--- config.mk ---
export PLATFORM = ihp-sg13g2
export DESIGN_NAME = uart_tx_arbiter
export DESIGN_NICKNAME = d
export VERILOG_FILES = /design/src/rtl/uart_pkg.sv /design/src/rtl/uart_rr_arb.sv /design/src/rtl/uart_tx_arbiter.sv
export SDC_FILE = /design/constraint.sdc
export NUM_CORES = 1
export LEC_CHECK = 0
export BUFFER_PORTS_ARGS = -buffer_cell sg13g2_buf_4
export CAP_MARGIN = 20
export CORE_MARGIN = 20
export CORE_UTILIZATION = 35
export CTS_CLUSTER_DIAMETER = 40
export DETAILED_ROUTE_END_ITERATION = 16
export MAX_ROUTING_LAYER = Metal4
export SLEW_MARGIN = 20
export SYNTH_ARGS = -nofsm -noshare
export SYNTH_HDL_FRONTEND = slang
export SYNTH_SLANG_ARGS = --single-unit
export TNS_END_PERCENT = 20
--- constraint.sdc ---
create_clock -name Clk -period 1.35 [get_ports Clk]
set_clock_uncertainty 0.1 [all_clocks]
set_input_delay 0.405 -clock Clk [delete_from_list [all_inputs] [get_ports Clk]]
set_output_delay 0.405 -clock Clk [all_outputs]
set_load 0.01 [all_outputs]
--- src/rtl/uart_pkg.sv ---
// Shared definitions for the UART transmit arbiter: FSM encodings and widths.
package uart_pkg;

   localparam int UART_DW = 8;
   localparam int CH_ID_W = 3;

   // Two-bit encoding leaves spare codes; any of them recovers to ST_IDLE.
   typedef enum logic [1:0] {
      ST_IDLE  = 2'b00,
      ST_OFFER = 2'b01
   } state_e;

endpackage

--- src/rtl/uart_rr_arb.sv ---
// Combinational round-robin picker: first set request at or above ptr, wrapping around.
module uart_rr_arb #(
   parameter int N  = 4,
   parameter int IW = $clog2(N)
) (
   input  logic [N-1:0]  req,
   input  logic [IW-1:0] ptr,
   output logic [N-1:0]  gnt,
   output logic [IW-1:0] idx,
   output logic          any
);

   logic [IW-1:0] cand;

   always_comb begin
      gnt  = '0;
      idx  = '0;
      any  = 1'b0;
      cand = '0;
      for (int k = 0; k < N; k++) begin
         cand = IW'((int'(ptr) + k) % N);
         if (!any && req[cand]) begin
            any       = 1'b1;
            gnt[cand] = 1'b1;
            idx       = cand;
         end
      end
   end

endmodule

--- src/rtl/uart_tx_arbiter.sv ---
// Shares one UART transmitter among NUM_CH producers: one-entry holding register per
// channel, round-robin selection, and an offer held on TxEn until the UART permits it.
module uart_tx_arbiter
   import uart_pkg::*;
#(
   parameter int NUM_CH = 4,
   parameter int DW     = UART_DW
) (
   input  logic                 Clk,
   input  logic                 Rst,
   input  logic [NUM_CH-1:0]    ReqValid,
   input  logic [NUM_CH*DW-1:0] ReqData,
   output logic [NUM_CH-1:0]    ReqReady,
   input  logic [NUM_CH-1:0]    ChEnable,
   output logic [DW-1:0]        TxData,
   output logic                 TxEn,
   input  logic                 TxPermit,
   output logic                 TxAccept,
   output logic [CH_ID_W-1:0]   TxChId,
   output logic [NUM_CH-1:0]    Pending,
   output state_e               StateDbg
);

   localparam int PTR_W = $clog2(NUM_CH);

   // Handshakes: a producer byte transfers on a clock edge where ReqValid[i] & ReqReady[i];
   // the UART takes the offer on an edge where TxEn & TxPermit. ReqReady is a pure flop
   // output, and TxEn never drops until that second handshake completes.
   logic [NUM_CH-1:0][DW-1:0] hold_q, hold_d;
   logic [NUM_CH-1:0]         pend_q, pend_d;
   state_e                    state_q, state_d;
   logic [PTR_W-1:0]          ptr_q, ptr_d;
   logic [PTR_W-1:0]          win_q, win_d;
   logic [DW-1:0]             data_q, data_d;

   logic [NUM_CH-1:0] cap;
   logic              accept;
   logic [NUM_CH-1:0] arb_req;
   logic [NUM_CH-1:0] arb_gnt;
   logic [PTR_W-1:0]  arb_idx;
   logic              arb_any;

   assign cap     = ReqValid & ~pend_q;
   assign accept  = (state_q == ST_OFFER) & TxPermit;
   assign arb_req = pend_q & ChEnable;

   uart_rr_arb #(
      .N  (NUM_CH),
      .IW (PTR_W)
   ) u_arb (
      .req (arb_req),
      .ptr (ptr_q),
      .gnt (arb_gnt),
      .idx (arb_idx),
      .any (arb_any)
   );

   always_comb begin
      hold_d  = hold_q;
      pend_d  = pend_q | cap;
      state_d = state_q;
      ptr_d   = ptr_q;
      win_d   = win_q;
      data_d  = data_q;
      for (int i = 0; i < NUM_CH; i++) begin
         if (cap[i]) begin
            hold_d[i] = ReqData[i*DW +: DW];
         end
      end
      case (state_q)
         ST_IDLE: begin
            if (arb_any) begin
               win_d   = arb_idx;
               data_d  = hold_q[arb_idx];
               state_d = ST_OFFER;
            end
         end
         ST_OFFER: begin
            // ChEnable is deliberately ignored here: an offer is never withdrawn.
            if (TxPermit) begin
               pend_d[win_q] = 1'b0;
               ptr_d         = (win_q == PTR_W'(NUM_CH - 1)) ? '0 : win_q + PTR_W'(1);
               state_d       = ST_IDLE;
            end
         end
         default: begin
            state_d = ST_IDLE;
         end
      endcase
   end

   always_ff @(posedge Clk) begin
      if (Rst) begin
         hold_q  <= '0;
         pend_q  <= '0;
         state_q <= ST_IDLE;
         ptr_q   <= '0;
         win_q   <= '0;
         data_q  <= '0;
      end else begin
         hold_q  <= hold_d;
         pend_q  <= pend_d;
         state_q <= state_d;
         ptr_q   <= ptr_d;
         win_q   <= win_d;
         data_q  <= data_d;
      end
   end

   assign ReqReady = ~pend_q;
   assign TxEn     = (state_q == ST_OFFER);
   assign TxData   = data_q;
   assign TxAccept = accept;
   assign TxChId   = CH_ID_W'(win_q);
   assign Pending  = pend_q;
   assign StateDbg = state_q;

endmodule
==> impl_metrics.toml, run 1 <==
[power_and_ir_drop]
powerDensity_nw_per_um2 = 521
p_sw_uw = 564
peakVddDrop_uv = 8370
pwr-share-seq_pct = 66.7
combPwrFrac_pct = 14.4
p_sw_share_pct = 18.0
p_leak_nw = 387
clkPwrFrac_pct = 18.8
intPower_mw = 2.57
p_total_mw = 3.13

[setup_path]
cp_slowest_cell = "mux4_1"
cp_max_fo = 8
worstSetupPathType = "in2reg"
critical-path-max-stage-delay_ps = 230
crit_family = "compound AO/OA/AOI/OAI gates"
cp.arrival_ps = 1330
reg2reg_depth = 7
ff2ff_setup_slack_ps = 70
path_cells = "buf_4 > and2_2 > a221oi_1 > o21ai_1 > buf_8 > mux4_1 > nand2_1 > a21oi_2"
start_kind = "input port"
path_buf_inv = 2
required_ps = 1360
r2r-start = "Pending[0]"
endpoint_kind = "register"
r2r_end = "TxData[5]"

[timing]
hold_viol = 0
fmax_mhz = 756
min_period_ps = 1320
setup_ws_ps = 28.0
slew_viol_final = 0
timing.slew.headroom_pct = 88.9
worst_pin_slew_ps = 279
finalCritPeriodShare_pct = 97.9
setup_viol = 0
drv_fanout = 0

[grt]
grt_overflow = 0
grt_first_pass_wirelength_mm = 14.7
antenna_found_initial = 0
grt_max_degree = 9
grt_pass1_vias = 2293
grt_util_all_layers_pct = 7.99

[floorplan]
die_y_um = 151
die-area_um2 = 22900
core-area_um2 = 11700
ioPinCount = 66
die_width_um = 151
initial_utilization_pct = 36.9
tap_cells = 0
row_count = 28

[yosys]
synth_cells = 252
syn_avg_cell_area_um2 = 17.2
synth_cell_types = 25
synth-warning-count = 1
yosysTopAreaCell = "dfrbpq_1"
ys_seq_area_share_pct = 55.4
netlist_area_um2 = 4330
synth_top_area_share_pct = 55.4
yosys-top-cells-count = "91 x nand2_1, 49 x dfrbpq_1, 38 x a21oi_1"
ys_top_cells_by_area = "dfrbpq_1 55%, nand2_1 15%, a21oi_1 8.0%"
synthFlopType = "dfrbpq_1"
synth_seq_cells = 49
synth_most_common_cell = "nand2_1"

[flow_run]
drv_cap = 0

[detailed_routing]
routedWlPerCell_um = 23.3
vias = 2035
dr.pass1.iters = 4
ant_nets = 0
drc_errors = 0
routed_wl_mm = 9.32
avgViaCountPerCell = 5.10
drt_iter0_drc = 112

[placement]
place_area_um2 = 5830
io_buffers = 63
gp_congestion = 0.633
dp_hpwl_mm = 7.50
pre_cts_ws_ps = -212
dp.cells = 383

[hold_path]
hp-class = "reg2reg"
min-delay-start = "hold_q[3]"
hold-path-endpoint = "hold_q[3]"
hold_depth = 2

[finish]
drive_gt1_share_pct = 24.6
num-nets-final = 437
nFillCells = 701
num_antenna_cells = 0
area_growth_pct = 38.8
finalNonFillerCells = 399
fin_area_um2 = 6010

[cts]
clock_sinks = 49
cts_buffers = 9
cts_buffer_depth = 2
htree_levels = 3
tritoncts = "built"
postCtsHoldBufs = 0
clk_latency_ps = 230
cts.reportedPaths.clkPinSlew_ps = 50
cts-root-buf = "buf_4"

[run_status]
status = "finished clean"
worst max path at each step:
stage                      to         from  depth (start not counted)
floorplan           TxData[0]  ChEnable[0]                          6
global placement    TxData[1]  ChEnable[0]                          8
detailed placement  TxData[0]  ChEnable[0]                          8
CTS                 TxData[0]  ChEnable[0]                          8
global route        TxData[7]  ChEnable[0]                          8
finish              TxData[5]  ChEnable[0]                          8
timing repair:
action,CTS,global route
gates resized for setup,0,3
endpoints found under the setup margin,0,3
setup buffers,0,0
flip-flops by register name, summed over array words and instances, names as in the netlist:
name / count
Pending: 4
StateDbg: 1
TxData: 8
hold_q: 32
ptr_q: 2
win_q: 2
routing by layer:
layer   track usage, %  vias up  wire length (um)
Metal1               -     1130                 -
Metal2            15.1      881              5190
Metal3            8.70       24              4010
Metal4               0        0               111
Metal5               -        -                 0
worst min-delay path, delay by kind of cell, from the launching register on:
kind / cells / cell delay, ps
compound gates: 1 / 60
flops: 1 / 180
simple gates: 1 / 40
power groups by stage:
stage          registers (mW)  logic [mW]  clock network (mW)
2_1_floorplan            2.12       0.224                   0
3_3_place_gp             2.12       0.447                   0
3_5_place_dp             2.12       0.453                   0
4_1_cts                  2.09       0.454               0.605
5_1_grt                  2.10       0.497               0.647
6_report                 2.09       0.453               0.589
metrics by stage:
step | utilization, % | hold slack (ps) | TNS, ps
2_1_floorplan | - | 177 | -971
3_3_place_gp | 49.7 | 187 | -1770
3_5_place_dp | 49.7 | 195 | -1910
4_1_cts | 51.1 | 208 | 0
5_1_grt | 51.3 | 208 | -1.61
6_report | 51.3 | 205 | 0
logic make-up after synthesis:
logic type / count (synthesis) / synth area share, %
muxes: 8 / 7.04
xor gates and xnor gates: 1 / 0.335
other: 2 / 0.335
and+or+nand+nor: 119 / 21.4
DFF: 49 / 55.4
buffers and inverters: 18 / 2.72
AOI/OAI and AO/OA: 55 / 12.8
cell type report:
| class | count | area (um2) | area share [%] |
|---|---|---|---|
| sequential | 49 | 2400 | 39.9 |
| clock buffer | 9 | 131 | 2.17 |
| inverter | 8 | 43.5 | 0.724 |
| tie | 51 | 370 | 6.15 |
| multi-input combinational | 183 | 1810 | 30.2 |
| clock inverter | 7 | 38.1 | 0.633 |
| timing repair buffer | 92 | 1220 | 20.2 |
cell usage in the layout (no fill, tap or decap):
master,count
nor2_2,1
nand3_1,2
nor4_2,2
a21oi_2,9
nor2_1,7
tielo,2
nor2b_1,6
a221oi_1,1
buf_8,5
a22oi_1,1
and3_1,1
nor3_1,3
dfrbpq_1,49
nand2_2,1
xor2_1,1
inv_1,15
and2_1,3
tiehi,49
and2_2,2
nand2_1,90
o21ai_1,6
or2_1,1
a21oi_1,38
buf_2,6
buf_1,18
buf_4,72
mux4_1,8
No activity file was read; power rests on OpenSTA's default activity.
==> run 2, diff against run 1 <==
Settings changed: BUFFER_PORTS_ARGS -buffer_cell sg13g2_buf_4 to -buffer_cell sg13g2_buf_2.
==> run 2 against run 1 <==
Net effect:
- combinational power is 10% lower
- clock power is 3.7% higher
- non-clock buffer count is 2 higher
- sequential power hardly changed
- first-iteration DRC count is 20% lower
- routed wire length is 4.6% higher
- largest power group unchanged
- worst setup slack better by 12 ps
- via count is 1.5% higher
- critical endpoint is now TxData[1]
- critical path depth is 1 higher
- global-route usage is 0.21 points higher
==> impl_metrics.toml, run 2 (synthesized netlist as in run 1, its figures left out) <==
[detailed_routing]
avgViaCountPerCell = 5.15
routedWlPerCell_um = 24.3
vias = 2066
wl_metal3_mm = 4.13
wl_metal2_mm = 5.46
drt_iter0_drc = 90
drc_errors = 0
dr.pass1.iters = 4
wl_metal4_um = 153
routed_wl_mm = 9.74
ant_nets = 0

[floorplan]
core-area_um2 = 11700
die-area_um2 = 22900
tap_cells = 0
initial_utilization_pct = 36.9
die_width_um = 151
ioPinCount = 66
die_y_um = 151
row_count = 28

[setup_path]
start_kind = "input port"
cp.arrival_ps = 1330
ff2ff_setup_slack_ps = 70
r2r_end = "TxData[1]"
worstSetupPathType = "in2reg"
reg2reg_depth = 8
cp_max_fo = 6
endpoint_kind = "register"
required_ps = 1370
r2r-start = "Pending[1]"

[timing]
slew_viol_final = 0
setup_ws_ps = 39.9
finalCritPeriodShare_pct = 97.0
hold_viol = 0
fmax_mhz = 763
drv_fanout = 0
setup_viol = 0
timing.slew.headroom_pct = 88.8
rsz0062_at_grt = "true"
min_period_ps = 1310
worst_pin_slew_ps = 281

[grt]
grt_pass1_vias = 2235
grt_overflow = 0
grt_first_pass_wirelength_mm = 15.0
antenna_found_initial = 0
grt_max_degree = 9
grt_util_all_layers_pct = 8.20

[cts]
cts_buffer_depth = 2
clock_sinks = 49
clk_latency_ps = 240
tritoncts = "built"
htree_levels = 3
cts.reportedPaths.clkPinSlew_ps = 50
cts_buffers = 9
postCtsHoldBufs = 0
cts-root-buf = "buf_4"

[power_and_ir_drop]
p_total_mw = 3.11
p_leak_nw = 397
powerDensity_nw_per_um2 = 547
peakVddDrop_uv = 8170

[finish]
largest_register = "hold_q"
largest_reg_flops = 32
final_cell_mix = "89 x nand2_1, 72 x buf_2, 49 x tiehi"
num_antenna_cells = 0
area_growth_pct = 31.2
drive_gt1_share_pct = 25.9
final_util_pct = 48.5
num-nets-final = 439
final_common_cell = "nand2_1"
fin_area_um2 = 5690
nFillCells = 728

[hold_path]
min-delay-start = "hold_q[9]"
hold_depth = 2
hp-class = "reg2reg"
hold-path-endpoint = "hold_q[9]"

[placement]
gp_congestion = 0.631
io_buffers = 63
dp_hpwl_mm = 7.74
pre_cts_ws_ps = -209
place_area_um2 = 5480

[run_status]
status = "finished clean"

[flow_run]
drv_cap = 0
==> run 2: critical path: stages <==
cell and delay (ps):
buf_2 60, and2_2 130, buf_2 90, nor3_2 30
nor4_2 210, buf_4 180, mux4_1 130, nand2_1 50
a21oi_2 50
==> run 2: repair_timing <==
action / CTS / global route
setup endpoints to repair: 0 / 8
setup buffers: 0 / 2
gates resized for setup: 0 / 7
==> run 2: final cells by class <==
cell class	instances	area [um2]	area share [%]
Multi-Input combinational cell	183	1810	31.9
Tie cell	51	370	6.51
Inverter	8	43.5	0.766
Clock inverter	7	38.1	0.670
Sequential cell	49	2400	42.3
Clock buffer	9	131	2.30
Timing Repair Buffer	94	885	15.6
==> run 2: worst max-delay path by stage <==
stage           endpoint  depth (start not counted)        start  slack [ps]
6_report       TxData[1]                          9  ChEnable[1]          40
5_1_grt        TxData[1]                          8   Pending[1]          -5
4_1_cts        TxData[0]                          8   Pending[1]          20
3_5_place_dp   TxData[5]                          9  ChEnable[0]        -210
3_3_place_gp   TxData[1]                          8  ChEnable[0]        -190
2_1_floorplan  TxData[0]                          6  ChEnable[0]        -120
==> run 2: power breakdown <==
part | switching, mW | internal [mW] | total (mW)
sequential | 0.0381 | 2.06 | 2.10
clock | 0.349 | 0.262 | 0.611
combinational | 0.199 | 0.208 | 0.407
==> run 2: through the flow <==
stage	hold slack [ps]	TNS [ps]	instances
2_1_floorplan	177	-971	301
3_3_place_gp	185	-1640	383
3_5_place_dp	190	-1800	383
4_1_cts	205	0	399
5_1_grt	209	-4.80	401
6_report	205	0	401
==> run 2: routing by layer <==
layer   global-route usage (%)  vias to the layer above  share of wire, %
Metal5                       -                        -                 0
Metal4                       0                        0               1.6
Metal3                    8.92                       35                42
Metal2                    15.5                      901                56
Metal1                       -                     1130                 -
==> run 3, diff against run 2 <==
Settings changed: CTS_BUF_LIST from default to sg13g2_buf_4, SYNTH_HIERARCHICAL from default to 1.
==> run 3 against run 2 <==
Net effect:
- the run now ends with setup timing unresolved
- critical endpoint is now TxData[7]
- via count down 0.58%
- count of clock-buffer cells in the layout unchanged
- largest cell class unchanged
- largest power group unchanged
- core utilization decreased by 2.4 points
- sequential power about the same
- area after synthesis is 4.2% higher
==> impl_metrics.toml, run 3 <==
[run_status]
status = "finished with violations"
violations = "setup timing"

[timing]
setup_viol = 4
setup_ws_ps = -58.9
whs_ps = 205
hold_viol = 0
slew_viol_final = 0
min_period_ps = 1410
finalCritPeriodShare_pct = 104
timing.slew.headroom_pct = 88.8
fmax_mhz = 710
rsz0062_at_grt = "true"
drv_fanout = 0
worst_pin_slew_ps = 280
tns_ps = -223

[power_and_ir_drop]
p_total_mw = 3.10
p_sw_uw = 575
combPwrFrac_pct = 13.2
pwr-share-seq_pct = 67.5
p_leak_nw = 439
p_sw_share_pct = 18.5
powerDensity_nw_per_um2 = 542
intPower_mw = 2.53
peakVddDrop_uv = 10400
clkPwrFrac_pct = 19.3

[finish]
fin_area_um2 = 5720
final_common_cell = "nand2_1"
area_growth_pct = 26.7
final_util_pct = 46.1
num_antenna_cells = 0
final_cell_mix = "78 x nand2_1, 67 x buf_2, 49 x dfrbpq_1, 49 x tiehi, 41 x a21oi_1"
finalNonFillerCells = 400
multiInputGateArea_um2 = 1820
num-nets-final = 438
ff_latch_area_um2 = 2400
drive_gt1_share_pct = 26.3
nFillCells = 779
largest_register = "hold_q"
largest_reg_flops = 32

[cts]
clk_latency_ps = 230
postCtsHoldBufs = 0
cts_buffer_depth = 2
cts_buffers = 9
clock_sinks = 49
cts.reportedPaths.clkPinSlew_ps = 50
cts-root-buf = "buf_4"
tritoncts = "built"
htree_levels = 3

[setup_path]
ff2ff_setup_slack_ps = -30
required_ps = 1360
r2r_end = "TxData[7]"
worstSetupPathType = "in2reg"
start_kind = "input port"
path_buf_inv = 4
crit_family = "buffers and inverters"
r2r-start = "Pending[1]"
reg2reg_depth = 9
critical-path-max-stage-delay_ps = 220
setup.worst_path.start = "ChEnable[1]"
critPathMostFrequentCell = "buf_2"
endpoint_kind = "register"
cp.arrival_ps = 1420
path_cells = "buf_8 > and2_1 > buf_2 > o21ai_1 > a221oi_1 > buf_2 > buf_16 > mux4_1 > nand2_2 > a21oi_2"
crit_end = "TxData[7]"
path_depth = 10
cp_slowest_cell = "mux4_1"
cp_max_fo = 8

[floorplan]
ioPinCount = 66
row_count = 29
core-area_um2 = 12400
die_width_um = 154
initial_utilization_pct = 36.4
die_y_um = 154
die-area_um2 = 23600
tap_cells = 0

[placement]
place_area_um2 = 5530
gp_congestion = 0.628
dp_hpwl_mm = 7.80
io_buffers = 63
pre_cts_ws_ps = -273
dp.cells = 384

[detailed_routing]
drc_errors = 0
vias = 2054
avgViaCountPerCell = 5.14
drt_iter0_drc = 77
ant_nets = 0
routed_wl_mm = 9.73
dr.pass1.iters = 4
routedWlPerCell_um = 24.3

[grt]
grt_util_all_layers_pct = 7.89
grt_first_pass_wirelength_mm = 14.7
grt_max_degree = 9
grt_overflow = 0
antenna_found_initial = 0
grt_pass1_vias = 2195

[yosys]
synth-warning-count = 4
netlist_area_um2 = 4520
syn_avg_cell_area_um2 = 17.5
synth_cells = 258

[flow_run]
drv_cap = 0

[hold_path]
hp-class = "reg2reg"
-- run 3: worst min-delay path by stage --
stage,start,end,slack [ps],cells past startpoint
3_3_place_gp,hold_q[22],hold_q[22],190,2
5_1_grt,ReqData[18],hold_q[18],210,3
2_1_floorplan,hold_q[3],hold_q[3],180,2
4_1_cts,hold_q[19],hold_q[19],210,2
3_5_place_dp,hold_q[19],hold_q[19],190,2
6_report,hold_q[29],hold_q[29],200,2
-- run 3: power by group through the flow --
stage	Clock [mW]	Sequential, mW	Combinational [mW]
global placement	0	2.12	0.403
floorplan	0	2.12	0.260
global route	0.657	2.10	0.451
detailed placement	0	2.12	0.409
finish	0.598	2.09	0.410
CTS	0.612	2.09	0.412
-- run 3: metal layers --
metal | share of wire [%] | GRT usage (%) | vias up | wire length, um
Metal3 | 42 | 8.40 | 28 | 4090
Metal5 | 0 | - | - | 0
Metal4 | 2.4 | 0.136 | 0 | 231
Metal1 | - | - | 1125 | -
Metal2 | 56 | 15.0 | 901 | 5400
-- run 3: layout make-up --
class	count	area share (%)
tie cells	51	6.47
clock inverters	7	0.666
clock buffers	9	2.28
repair buffers	90	15.5
flip-flops and latches	49	42.0
inverters	13	1.27
multi-input cells	181	31.9
-- run 3: repair_timing --
action / CTS / global route
endpoints found under the setup margin: 4 / 8
setup buffers: 0 / 0
gates resized for setup: 1 / 2
pin swaps: 0 / 3
-- run 3: worst min-delay path, stage by stage (launching register included) --
cell and delay (ps):
dfrbpq_1 190, nand2_1 40, a21oi_1 50
